[config.mk]
export PLATFORM = ihp-sg13g2
export DESIGN_NAME = find_unit_clause
export DESIGN_NICKNAME = d
export VERILOG_FILES = /design/src/rtl/find_unit_clause.sv
export SDC_FILE = /design/constraint.sdc
export NUM_CORES = 1
export LEC_CHECK = 0
export BUFFER_PORTS_ARGS = -buffer_cell sg13g2_buf_2
export CAP_MARGIN = 20
export CORE_AREA = 18 18 81 84
export CTS_BUF_LIST = sg13g2_buf_16
export DETAILED_ROUTE_END_ITERATION = 8
export DIE_AREA = 0 0 99 102
export HOLD_SLACK_MARGIN = 0.1
export SLEW_MARGIN = 20
export SYNTH_ARGS = -nofsm -noshare
export SYNTH_HDL_FRONTEND = slang
export SYNTH_SLANG_ARGS = --single-unit
[constraint.sdc]
create_clock -name clk -period 1.3 [get_ports clk]
set_clock_uncertainty 0.1 [all_clocks]
set_input_delay 0.325 -clock clk [delete_from_list [all_inputs] [get_ports clk]]
set_output_delay 0.325 -clock clk [all_outputs]
set_load 0.02 [all_outputs]
[src/rtl/find_unit_clause.sv]
// find_unit_clause: flags a 3-literal CNF clause as unit when it is active and
// exactly one literal is still open. It reports that literal and its index.
// It also flags an active clause with no open literal as a conflict.
// All outputs are registered, with one clause evaluated per clock.
module find_unit_clause #(
   parameter int WIDTH = 9
) (
   input  logic               clk,
   input  logic               rst,
   input  logic [3*WIDTH-1:0] CNF_clause_packed,
   input  logic               clause_active,
   input  logic [2:0]         clause_in,
   output logic [WIDTH-1:0]   unit_clause,
   output logic               unit_clause_detected,
   output logic [1:0]         unit_clause_idx,
   output logic               clause_conflict
);

   localparam int NUM_LIT = 3;

   logic [NUM_LIT-1:0][WIDTH-1:0] lit;
   logic [NUM_LIT-1:0]            lit_nz;

   logic [WIDTH-1:0] unit_clause_d,          unit_clause_q;
   logic             unit_clause_detected_d, unit_clause_detected_q;
   logic [1:0]       unit_clause_idx_d,      unit_clause_idx_q;
   logic             clause_conflict_d,      clause_conflict_q;

   // L0 occupies the low bits, so the packed-array view lines up with the bus directly.
   assign lit = CNF_clause_packed;

   // A zero literal names no variable, so it can never be a propagation candidate.
   for (genvar i = 0; i < NUM_LIT; i++) begin : g_nz
      assign lit_nz[i] = |lit[i];
   end

   // Decode the single open literal. Multi-hot or empty open masks never count as unit.
   always_comb begin
      unit_clause_d          = '0;
      unit_clause_idx_d      = 2'd0;
      unit_clause_detected_d = 1'b0;
      clause_conflict_d      = clause_active & (clause_in == 3'b000);
      if (clause_active) begin
         unique case (clause_in)
            3'b001: if (lit_nz[0]) begin
               unit_clause_d          = lit[0];
               unit_clause_idx_d      = 2'd0;
               unit_clause_detected_d = 1'b1;
            end
            3'b010: if (lit_nz[1]) begin
               unit_clause_d          = lit[1];
               unit_clause_idx_d      = 2'd1;
               unit_clause_detected_d = 1'b1;
            end
            3'b100: if (lit_nz[2]) begin
               unit_clause_d          = lit[2];
               unit_clause_idx_d      = 2'd2;
               unit_clause_detected_d = 1'b1;
            end
            default: ;
         endcase
      end
   end

   // Output registers. Reset clears every result immediately.
   always_ff @(posedge clk or posedge rst) begin
      if (rst) begin
         unit_clause_q          <= '0;
         unit_clause_idx_q      <= 2'd0;
         unit_clause_detected_q <= 1'b0;
         clause_conflict_q      <= 1'b0;
      end else begin
         unit_clause_q          <= unit_clause_d;
         unit_clause_idx_q      <= unit_clause_idx_d;
         unit_clause_detected_q <= unit_clause_detected_d;
         clause_conflict_q      <= clause_conflict_d;
      end
   end

   assign unit_clause          = unit_clause_q;
   assign unit_clause_detected = unit_clause_detected_q;
   assign unit_clause_idx      = unit_clause_idx_q;
   assign clause_conflict      = clause_conflict_q;

endmodule

==> flow_summary.json, run 1 <==
{
  "fp.dieH_um": 102,
  "die_area_um2": 10100,
  "synth_seq_cells": 13,
  "critPathArrivalTime_ns": 0.96,
  "cts_buffers": 3,
  "crit_cells": 6,
  "layout.nets": 155,
  "finalSetupViolCount": 0,
  "hold_path_depth": 2,
  "nWellTaps": 0,
  "cts_hold_buffers": 0,
  "fillCellCount": 263,
  "num_io_pins": 46,
  "drv_fanout": 0,
  "postCtsSetupRepairBufs": 0,
  "synth_top_area_share_pct": 55.5,
  "start_kind": "input port",
  "ant_nets": 0,
  "netlist_area_um2": 1150,
  "cts_buffer_depth": 2,
  "avgSynthCellArea_um2": 16.6,
  "grt_pass1_wl_um": 4640,
  "gp_congestion": 0.452,
  "drc": 0,
  "yosysWarnings": 1,
  "cp-end-kind": "flip-flop",
  "tightest_slew_ns": 0.177,
  "hold_viol_final": 0,
  "cp_num_buf_inv": 2,
  "utilization_pct": 43.0,
  "maxCapViolations": 0,
  "routed_wl_um": 3090,
  "ys_types": 17,
  "grt_max_degree": 9,
  "max-slew-margin-rel_pct": 93.0,
  "num_vias": 662,
  "yosys-top-cells-area": "dfrbpq_1 (55%), nand2_1 (10%), a22oi_1 (9.4%)",
  "drt_pass1_iterations": 4,
  "yosys.area.top_type": "dfrbpq_1",
  "wl_per_cell_um": 25.5,
  "layout_commonest_cell": "buf_2",
  "drt_iter0_drc": 51,
  "antenna_found_initial": 0,
  "synthCells": 69,
  "htree_num_levels": 1,
  "via_per_inst": 5.47,
  "hold_class": "input port to flip-flop",
  "fin_crit_sh_pct": 81.5,
  "grt_pass1_vias": 685,
  "root_buffer": "buf_16",
  "cellLeakagePower_nw": 151,
  "mostFrequentLayoutCells": "buf_2 (48), nand2_1 (16), dfrbpq_1 (13)",
  "path_max_fanout": 8,
  "grt_use_total_pct": 4.30,
  "yosysSeqAreaShare_pct": 55.5,
  "coreArea_um2": 4010,
  "synth_nets": 102,
  "cts_tree": "built",
  "n_antenna_cell": 0,
  "hold_ws_ns": 0.263,
  "slowest_stage": "buf_1",
  "crit_path_cell_trace": "buf_2 -> nand2b_2 -> nor3_2 -> buf_1 -> a22oi_1 -> nand2_1",
  "cpPeakStageDelay_ns": 0.17,
  "fin_area_um2": 1720,
  "grt_overflow": 0,
  "powerDensity_nw_per_um2": 643,
  "syn2layout_area_growth_pct": 50.1,
  "min_period_ns": 1.06,
  "drv_slew": 0,
  "placed_area_um2": 1580,
  "max_freq_ghz": 0.944,
  "criticalPathCategory": "input port to flip-flop",
  "path_clk_slew_ns": 0.02,
  "post_cts_resized": 0,
  "status": "completed",
  "row_count": 17,
  "cp.required_ns": 1.20,
  "initial_core_util_pct": 28.6,
  "cpLargestDelayFamily": "simple AND/OR/NAND/NOR gates",
  "portBuffers": 45,
  "die_w_um": 99,
  "rsz0062_at_grt": "false",
  "vdd_drop_max_v": 0.000591,
  "cts.sinks": 13,
  "dp_hpwl_um": 2790,
  "final_layout_size_suffix_gt1_share_pct": 45.5,
  "tns_ns": 0
}
-- stage by stage --
stage,setup slack (ns),cells,total power [mW]
final,0.240,121,1.11
after global routing,0.185,121,1.14
after CTS,0.249,121,1.11
after detailed placement,0.125,117,0.666
after global placement,0.125,117,0.665
after floorplan,0.278,69,0.603
-- state kept, by name, indices dropped and copies added (netlist names) --
| register | count |
|---|---|
| clause_conflict | 1 |
| unit_clause | 9 |
| unit_clause_detected | 1 |
| unit_clause_idx | 2 |
-- cell type report --
| cell class | count | area [um^2] | share of cell area (%) |
|---|---|---|---|
| clock buffer | 3 | 136 | 7.89 |
| clock inverter | 1 | 5.44 | 0.316 |
| inverter | 4 | 21.8 | 1.26 |
| multi-input combinational | 51 | 481 | 27.9 |
| sequential | 13 | 637 | 36.9 |
| timing repair buffer | 49 | 443 | 25.7 |
-- metal layers --
layer	GRT usage [%]	vias to the layer above	routed length, um
Metal5	0	-	0
Metal4	0	0	13
Metal3	4.79	6	1040
Metal2	13.3	297	2040
Metal1	-	359	-
-- Yosys cell counts --
master,number
nor3_2,2
nor3_1,4
nand2b_2,1
inv_1,4
dfrbpq_1,13
nand2b_1,1
nor2b_1,1
nand3_1,3
nand4_1,1
nor2_1,3
buf_2,1
o21ai_1,1
and4_2,1
nor4_1,3
and2_1,4
a22oi_1,10
nand2_1,16
-- kinds of logic (layout without fill, tap and decap cells) --
group                  after synthesis  in the layout  synth area share, %
AO/OA/AOI/OAI                       11             11                 10.2
buffers and inverters                5             57                 2.69
flip-flops                          13             13                 55.5
AND/OR/NAND/NOR                     40             40                 31.6
-- report_power, final --
part	internal (mW)	total, mW	switching, mW
clock network	0.338	0.445	0.107
registers	0.563	0.565	0.00247
logic	0.0460	0.0970	0.0509
total	0.947	1.11	0.161
-- worst paths after layout --
check,startpoint,to,slack (ns)
min in group asynchronous,rst,unit_clause_idx[0],0.45
max in group asynchronous,rst,unit_clause[0],0.47
setup / recovery,clause_in[2],unit_clause[4],0.24
hold / removal,clause_in[0],clause_conflict,0.26
Note: power is estimated with default switching activity, not from simulation.
==> inputs of run 2 (changes only) <==
- clock period: 1.3 -> 1 ns (I/O delays scaled with it)
==> run 2 against run 1 <==
Sequential power rose by 30%; sequential share of layout area shrank 1.8 points; power is 30% higher; routed wire length grew 2.0%; worst setup slack worse by 0.14 ns; critical path type unchanged.
==> flow_summary.json, run 2 (synthesis gave the netlist of run 1 again) <==
{
  "path_max_fanout": 8,
  "fin_crit_sh_pct": 90.1,
  "rsz0062_at_grt": "false",
  "drv_slew": 0,
  "cts.sinks": 13,
  "layout.nets": 163,
  "dp_slack_ns": -0.0209,
  "fillCellCount": 252,
  "mostFrequentLayoutCells": "buf_2 (48), nand2_1 (16), dfrbpq_1 (13)",
  "maxCapViolations": 0,
  "max_freq_ghz": 1.11,
  "post_cts_resized": 0,
  "tns_ns": 0,
  "drv_fanout": 0,
  "grt_max_degree": 9,
  "nWellTaps": 0,
  "fp.dieH_um": 102,
  "die_area_um2": 10100,
  "layout_commonest_cell": "buf_2",
  "coreArea_um2": 4010,
  "cellLeakagePower_nw": 148,
  "vdd_drop_max_v": 0.000688,
  "grt_use_total_pct": 4.29,
  "powerDensity_nw_per_um2": 796,
  "gp_congestion": 0.450,
  "start_kind": "input port",
  "cpLargestDelayFamily": "simple AND/OR/NAND/NOR gates",
  "grt_pass1_wl_um": 4630,
  "criticalPathCategory": "input port to flip-flop",
  "ant_nets": 0,
  "tightest_slew_ns": 0.158,
  "portBuffers": 45,
  "largest_register_ffs": 9,
  "via_per_inst": 5.53,
  "num_vias": 714,
  "fin_area_um2": 1810,
  "dp_hpwl_um": 2850,
  "min_period_ns": 0.901,
  "cts_tree": "built",
  "hold_class": "input port to flip-flop",
  "drt_pass1_iterations": 4,
  "slowest_stage": "nor3_2",
  "cp.required_ns": 0.90,
  "max-slew-margin-rel_pct": 93.7,
  "crit_path_cell_trace": "buf_2 -> nand2b_2 -> nor3_2 -> buf_8 -> a22oi_1 -> nand2_1",
  "status": "completed",
  "hold_viol_final": 0,
  "grt_overflow": 0,
  "row_count": 17,
  "initial_core_util_pct": 28.6,
  "wl_per_cell_um": 24.4,
  "setup_ws_ns": 0.0993,
  "wl_metal4_um": 64,
  "cts_buffers": 3,
  "metal4_usage_pct": 0,
  "postCtsSetupRepairBufs": 0,
  "placed_area_um2": 1670,
  "post-place-cells": 125,
  "n_antenna_cell": 0,
  "path_clk_slew_ns": 0.02,
  "gr-usage-metal2_pct": 13.1,
  "dr_wl_metal3_um": 1030,
  "busiest_layer": "Metal2",
  "cpPeakStageDelay_ns": 0.13,
  "routed_wl_um": 3150,
  "cts_hold_buffers": 0,
  "finalSetupViolCount": 0,
  "critPathArrivalTime_ns": 0.80,
  "cts_buffer_depth": 2,
  "die_w_um": 99,
  "antenna_found_initial": 0,
  "instances_no_fill": 129,
  "num_io_pins": 46,
  "use_metal3_pct": 4.91,
  "cp-end-kind": "flip-flop",
  "drc": 0,
  "wl_metal2_um": 2050,
  "grt_pass1_vias": 699,
  "drt_iter0_drc": 48,
  "final_layout_size_suffix_gt1_share_pct": 44.2,
  "cp_num_buf_inv": 2,
  "htree_num_levels": 1,
  "hold_ws_ns": 0.201,
  "root_buffer": "buf_16",
  "syn2layout_area_growth_pct": 58.0
}
==> run 2: metal layers <==
| metal | vias up | part of all wire (%) |
|---|---|---|
| Metal5 | - | 0.35 |
| Metal4 | 2 | 2.0 |
| Metal3 | 21 | 33 |
| Metal2 | 314 | 65 |
| Metal1 | 377 | - |
==> run 2: final cells by class <==
type                            count  area (um^2)  share of cell area [%]
Sequential cell                    13          637                    35.1
Timing Repair Buffer               57          533                    29.4
Multi-Input combinational cell     51          481                    26.5
Clock buffer                        3          136                    7.50
Inverter                            4         21.8                    1.20
Clock inverter                      1         5.44                   0.300
==> run 2: path summary, 6_finish.rpt <==
kind | startpoint | end | slack [ns] | cells past startpoint
min in group asynchronous | rst | unit_clause[5] | 0.34 | 2
max | clause_in[2] | unit_clause[1] | 0.1 | 6
min | CNF_clause_packed[9] | unit_clause[0] | 0.20 | 3
max in group asynchronous | rst | unit_clause[2] | 0.27 | 3
==> run 2: worst min-delay path, cell delays in order <==
cell	delay, ns
buf_2	0.06
nand2_1	0.03
nand2_1	0.04
==> run 2: through the flow <==
step / util, % / power, mW
2_1_floorplan: - / 0.785
3_3_place_gp: 41.7 / 0.872
3_5_place_dp: 41.7 / 0.875
4_1_cts: 45.2 / 1.45
5_1_grt: 45.2 / 1.48
6_report: 45.2 / 1.44
==> run 2: power by group <==
| group | switching [mW] | total [mW] | internal [mW] |
|---|---|---|---|
| registers | 0.00316 | 0.735 | 0.732 |
| clock network | 0.136 | 0.575 | 0.439 |
| logic | 0.0677 | 0.135 | 0.0670 |
==> inputs of run 3 (changes only) <==
- REMOVE_ABC_BUFFERS: not set -> 1
==> run 3 against run 2 <==
Largest cell class unchanged; via count grew 0.42%; non-clock buffer count grew 8; combinational power grew 4%; routed wire length shrank 0.70%.
==> flow_summary.json, run 3 (synthesis gave the netlist of run 1 again) <==
{
  "status": "completed",
  "cellLeakagePower_nw": 145,
  "tightest_slew_ns": 0.168,
  "fp.dieH_um": 102,
  "instances_no_fill": 137,
  "mostFrequentLayoutCells": "buf_2 (48), nand2_1 (16), buf_1 (15)",
  "initial_core_util_pct": 28.6,
  "cts_tree": "built",
  "die_w_um": 99,
  "min_period_ns": 0.961,
  "grt_pass1_vias": 737,
  "placed_area_um2": 1710,
  "fin_area_um2": 1870,
  "cts_buffer_depth": 2,
  "max_freq_ghz": 1.04,
  "cpPeakStageDelay_ns": 0.14,
  "start_kind": "input port",
  "grt_max_degree": 9,
  "worst_path_most_repeated_cell": "buf_2",
  "n_antenna_cell": 0,
  "row_count": 17,
  "num_vias": 717,
  "grt_overflow": 0,
  "dp_hpwl_um": 2800,
  "vdd_drop_max_v": 0.000859,
  "crit_path_cell_trace": "buf_2 -> nand2b_2 -> nor3_2 -> buf_2 -> and2_1 -> nand2b_1",
  "antenna_found_initial": 0,
  "maxCapViolations": 0,
  "criticalPathCategory": "input port to flip-flop",
  "drt_pass1_iterations": 4,
  "via_per_inst": 5.23,
  "cts.sinks": 13,
  "fin_crit_sh_pct": 96.1,
  "cpLargestDelayFamily": "simple AND/OR/NAND/NOR gates",
  "num_io_pins": 46,
  "wl_per_cell_um": 22.8,
  "coreArea_um2": 4010,
  "final_layout_size_suffix_gt1_share_pct": 41.6,
  "cts_buffers": 3,
  "drc": 0,
  "largest_register_ffs": 9,
  "cp.required_ns": 0.90,
  "drv_slew": 0,
  "drt_iter0_drc": 40,
  "hold_viol_final": 0,
  "cts_hold_buffers": 0,
  "cp-end-kind": "flip-flop",
  "nWellTaps": 0,
  "layout.nets": 171,
  "rsz0062_at_grt": "true",
  "grt_pass1_wl_um": 4730,
  "finalSetupViolCount": 0,
  "drv_fanout": 0,
  "routed_wl_um": 3130,
  "path_clk_slew_ns": 0.02,
  "syn2layout_area_growth_pct": 63.0,
  "cp_num_buf_inv": 2,
  "post-place-cells": 131,
  "root_buffer": "buf_16",
  "hold_class": "input port to flip-flop",
  "gp_congestion": 0.546,
  "grt_use_total_pct": 4.31,
  "die_area_um2": 10100,
  "slowest_stage": "nor3_2",
  "path_max_fanout": 4,
  "layout_commonest_cell": "buf_2",
  "critPathArrivalTime_ns": 0.86,
  "ant_nets": 0,
  "portBuffers": 45,
  "max-slew-margin-rel_pct": 93.3,
  "powerDensity_nw_per_um2": 775,
  "htree_num_levels": 1
}
## run 3: where the power goes
part / internal (mW) / switching [mW]
sequential: 0.732 / 0.00323
combinational: 0.0720 / 0.0690
clock: 0.439 / 0.135
total: 1.24 / 0.208
## run 3: worst paths after layout
kind	startpoint	slack, ns	cells past startpoint	to
min in group asynchronous	rst	0.36	2	unit_clause[6]
worst min-delay path	CNF_clause_packed[16]	0.20	3	unit_clause[7]
max in group asynchronous	rst	0.32	3	unit_clause[2]
worst max-delay path	clause_in[2]	0.04	6	unit_clause_detected
## run 3: layout make-up
type | count | area [um^2]
clock inverters | 1 | 5.44
multi-input cells | 51 | 481
inverters | 4 | 21.8
repair buffers | 65 | 591
clock buffers | 3 | 136
flip-flops and latches | 13 | 637
fillers | 252 | 2140
## run 3: per-stage QoR
| stage | hold slack, ns | setup slack, ns | power, mW | setup TNS [ns] | utilization (%) |
|---|---|---|---|---|---|
| 6_report | 0.202 | 0.0386 | 1.45 | 0 | 46.7 |
| 5_1_grt | 0.207 | 0.00147 | 1.49 | 0 | 46.7 |
| 4_1_cts | 0.198 | 0.0474 | 1.46 | 0 | 46.3 |
| 3_5_place_dp | 0.325 | -0.0801 | 0.880 | -0.545 | 42.8 |
| 3_3_place_gp | 0.317 | -0.0489 | 0.876 | -0.307 | 42.8 |
| 2_1_floorplan | 0.208 | 0.0534 | 0.784 | 0 | - |
## run 3: timing repair
item                       CTS  global route
gates resized for setup      0             0
setup endpoints to repair    0             4
setup buffers                0             2
## run 3: layer usage
metal   global-route usage (%)  part of all wire [%]  vias up  wire (um)
Metal1                       -                     -      392          -
Metal2                    10.9                    53      312       1650
Metal3                    6.73                    46       13       1450
Metal4                       0                  0.86        0         27
Metal5                       0                     0        -          0
## run 3: worst min-delay path, delay by kind of cell
kind	cells	cell delay [ns]
buf+inv	1	0.06
simple gates	2	0.07
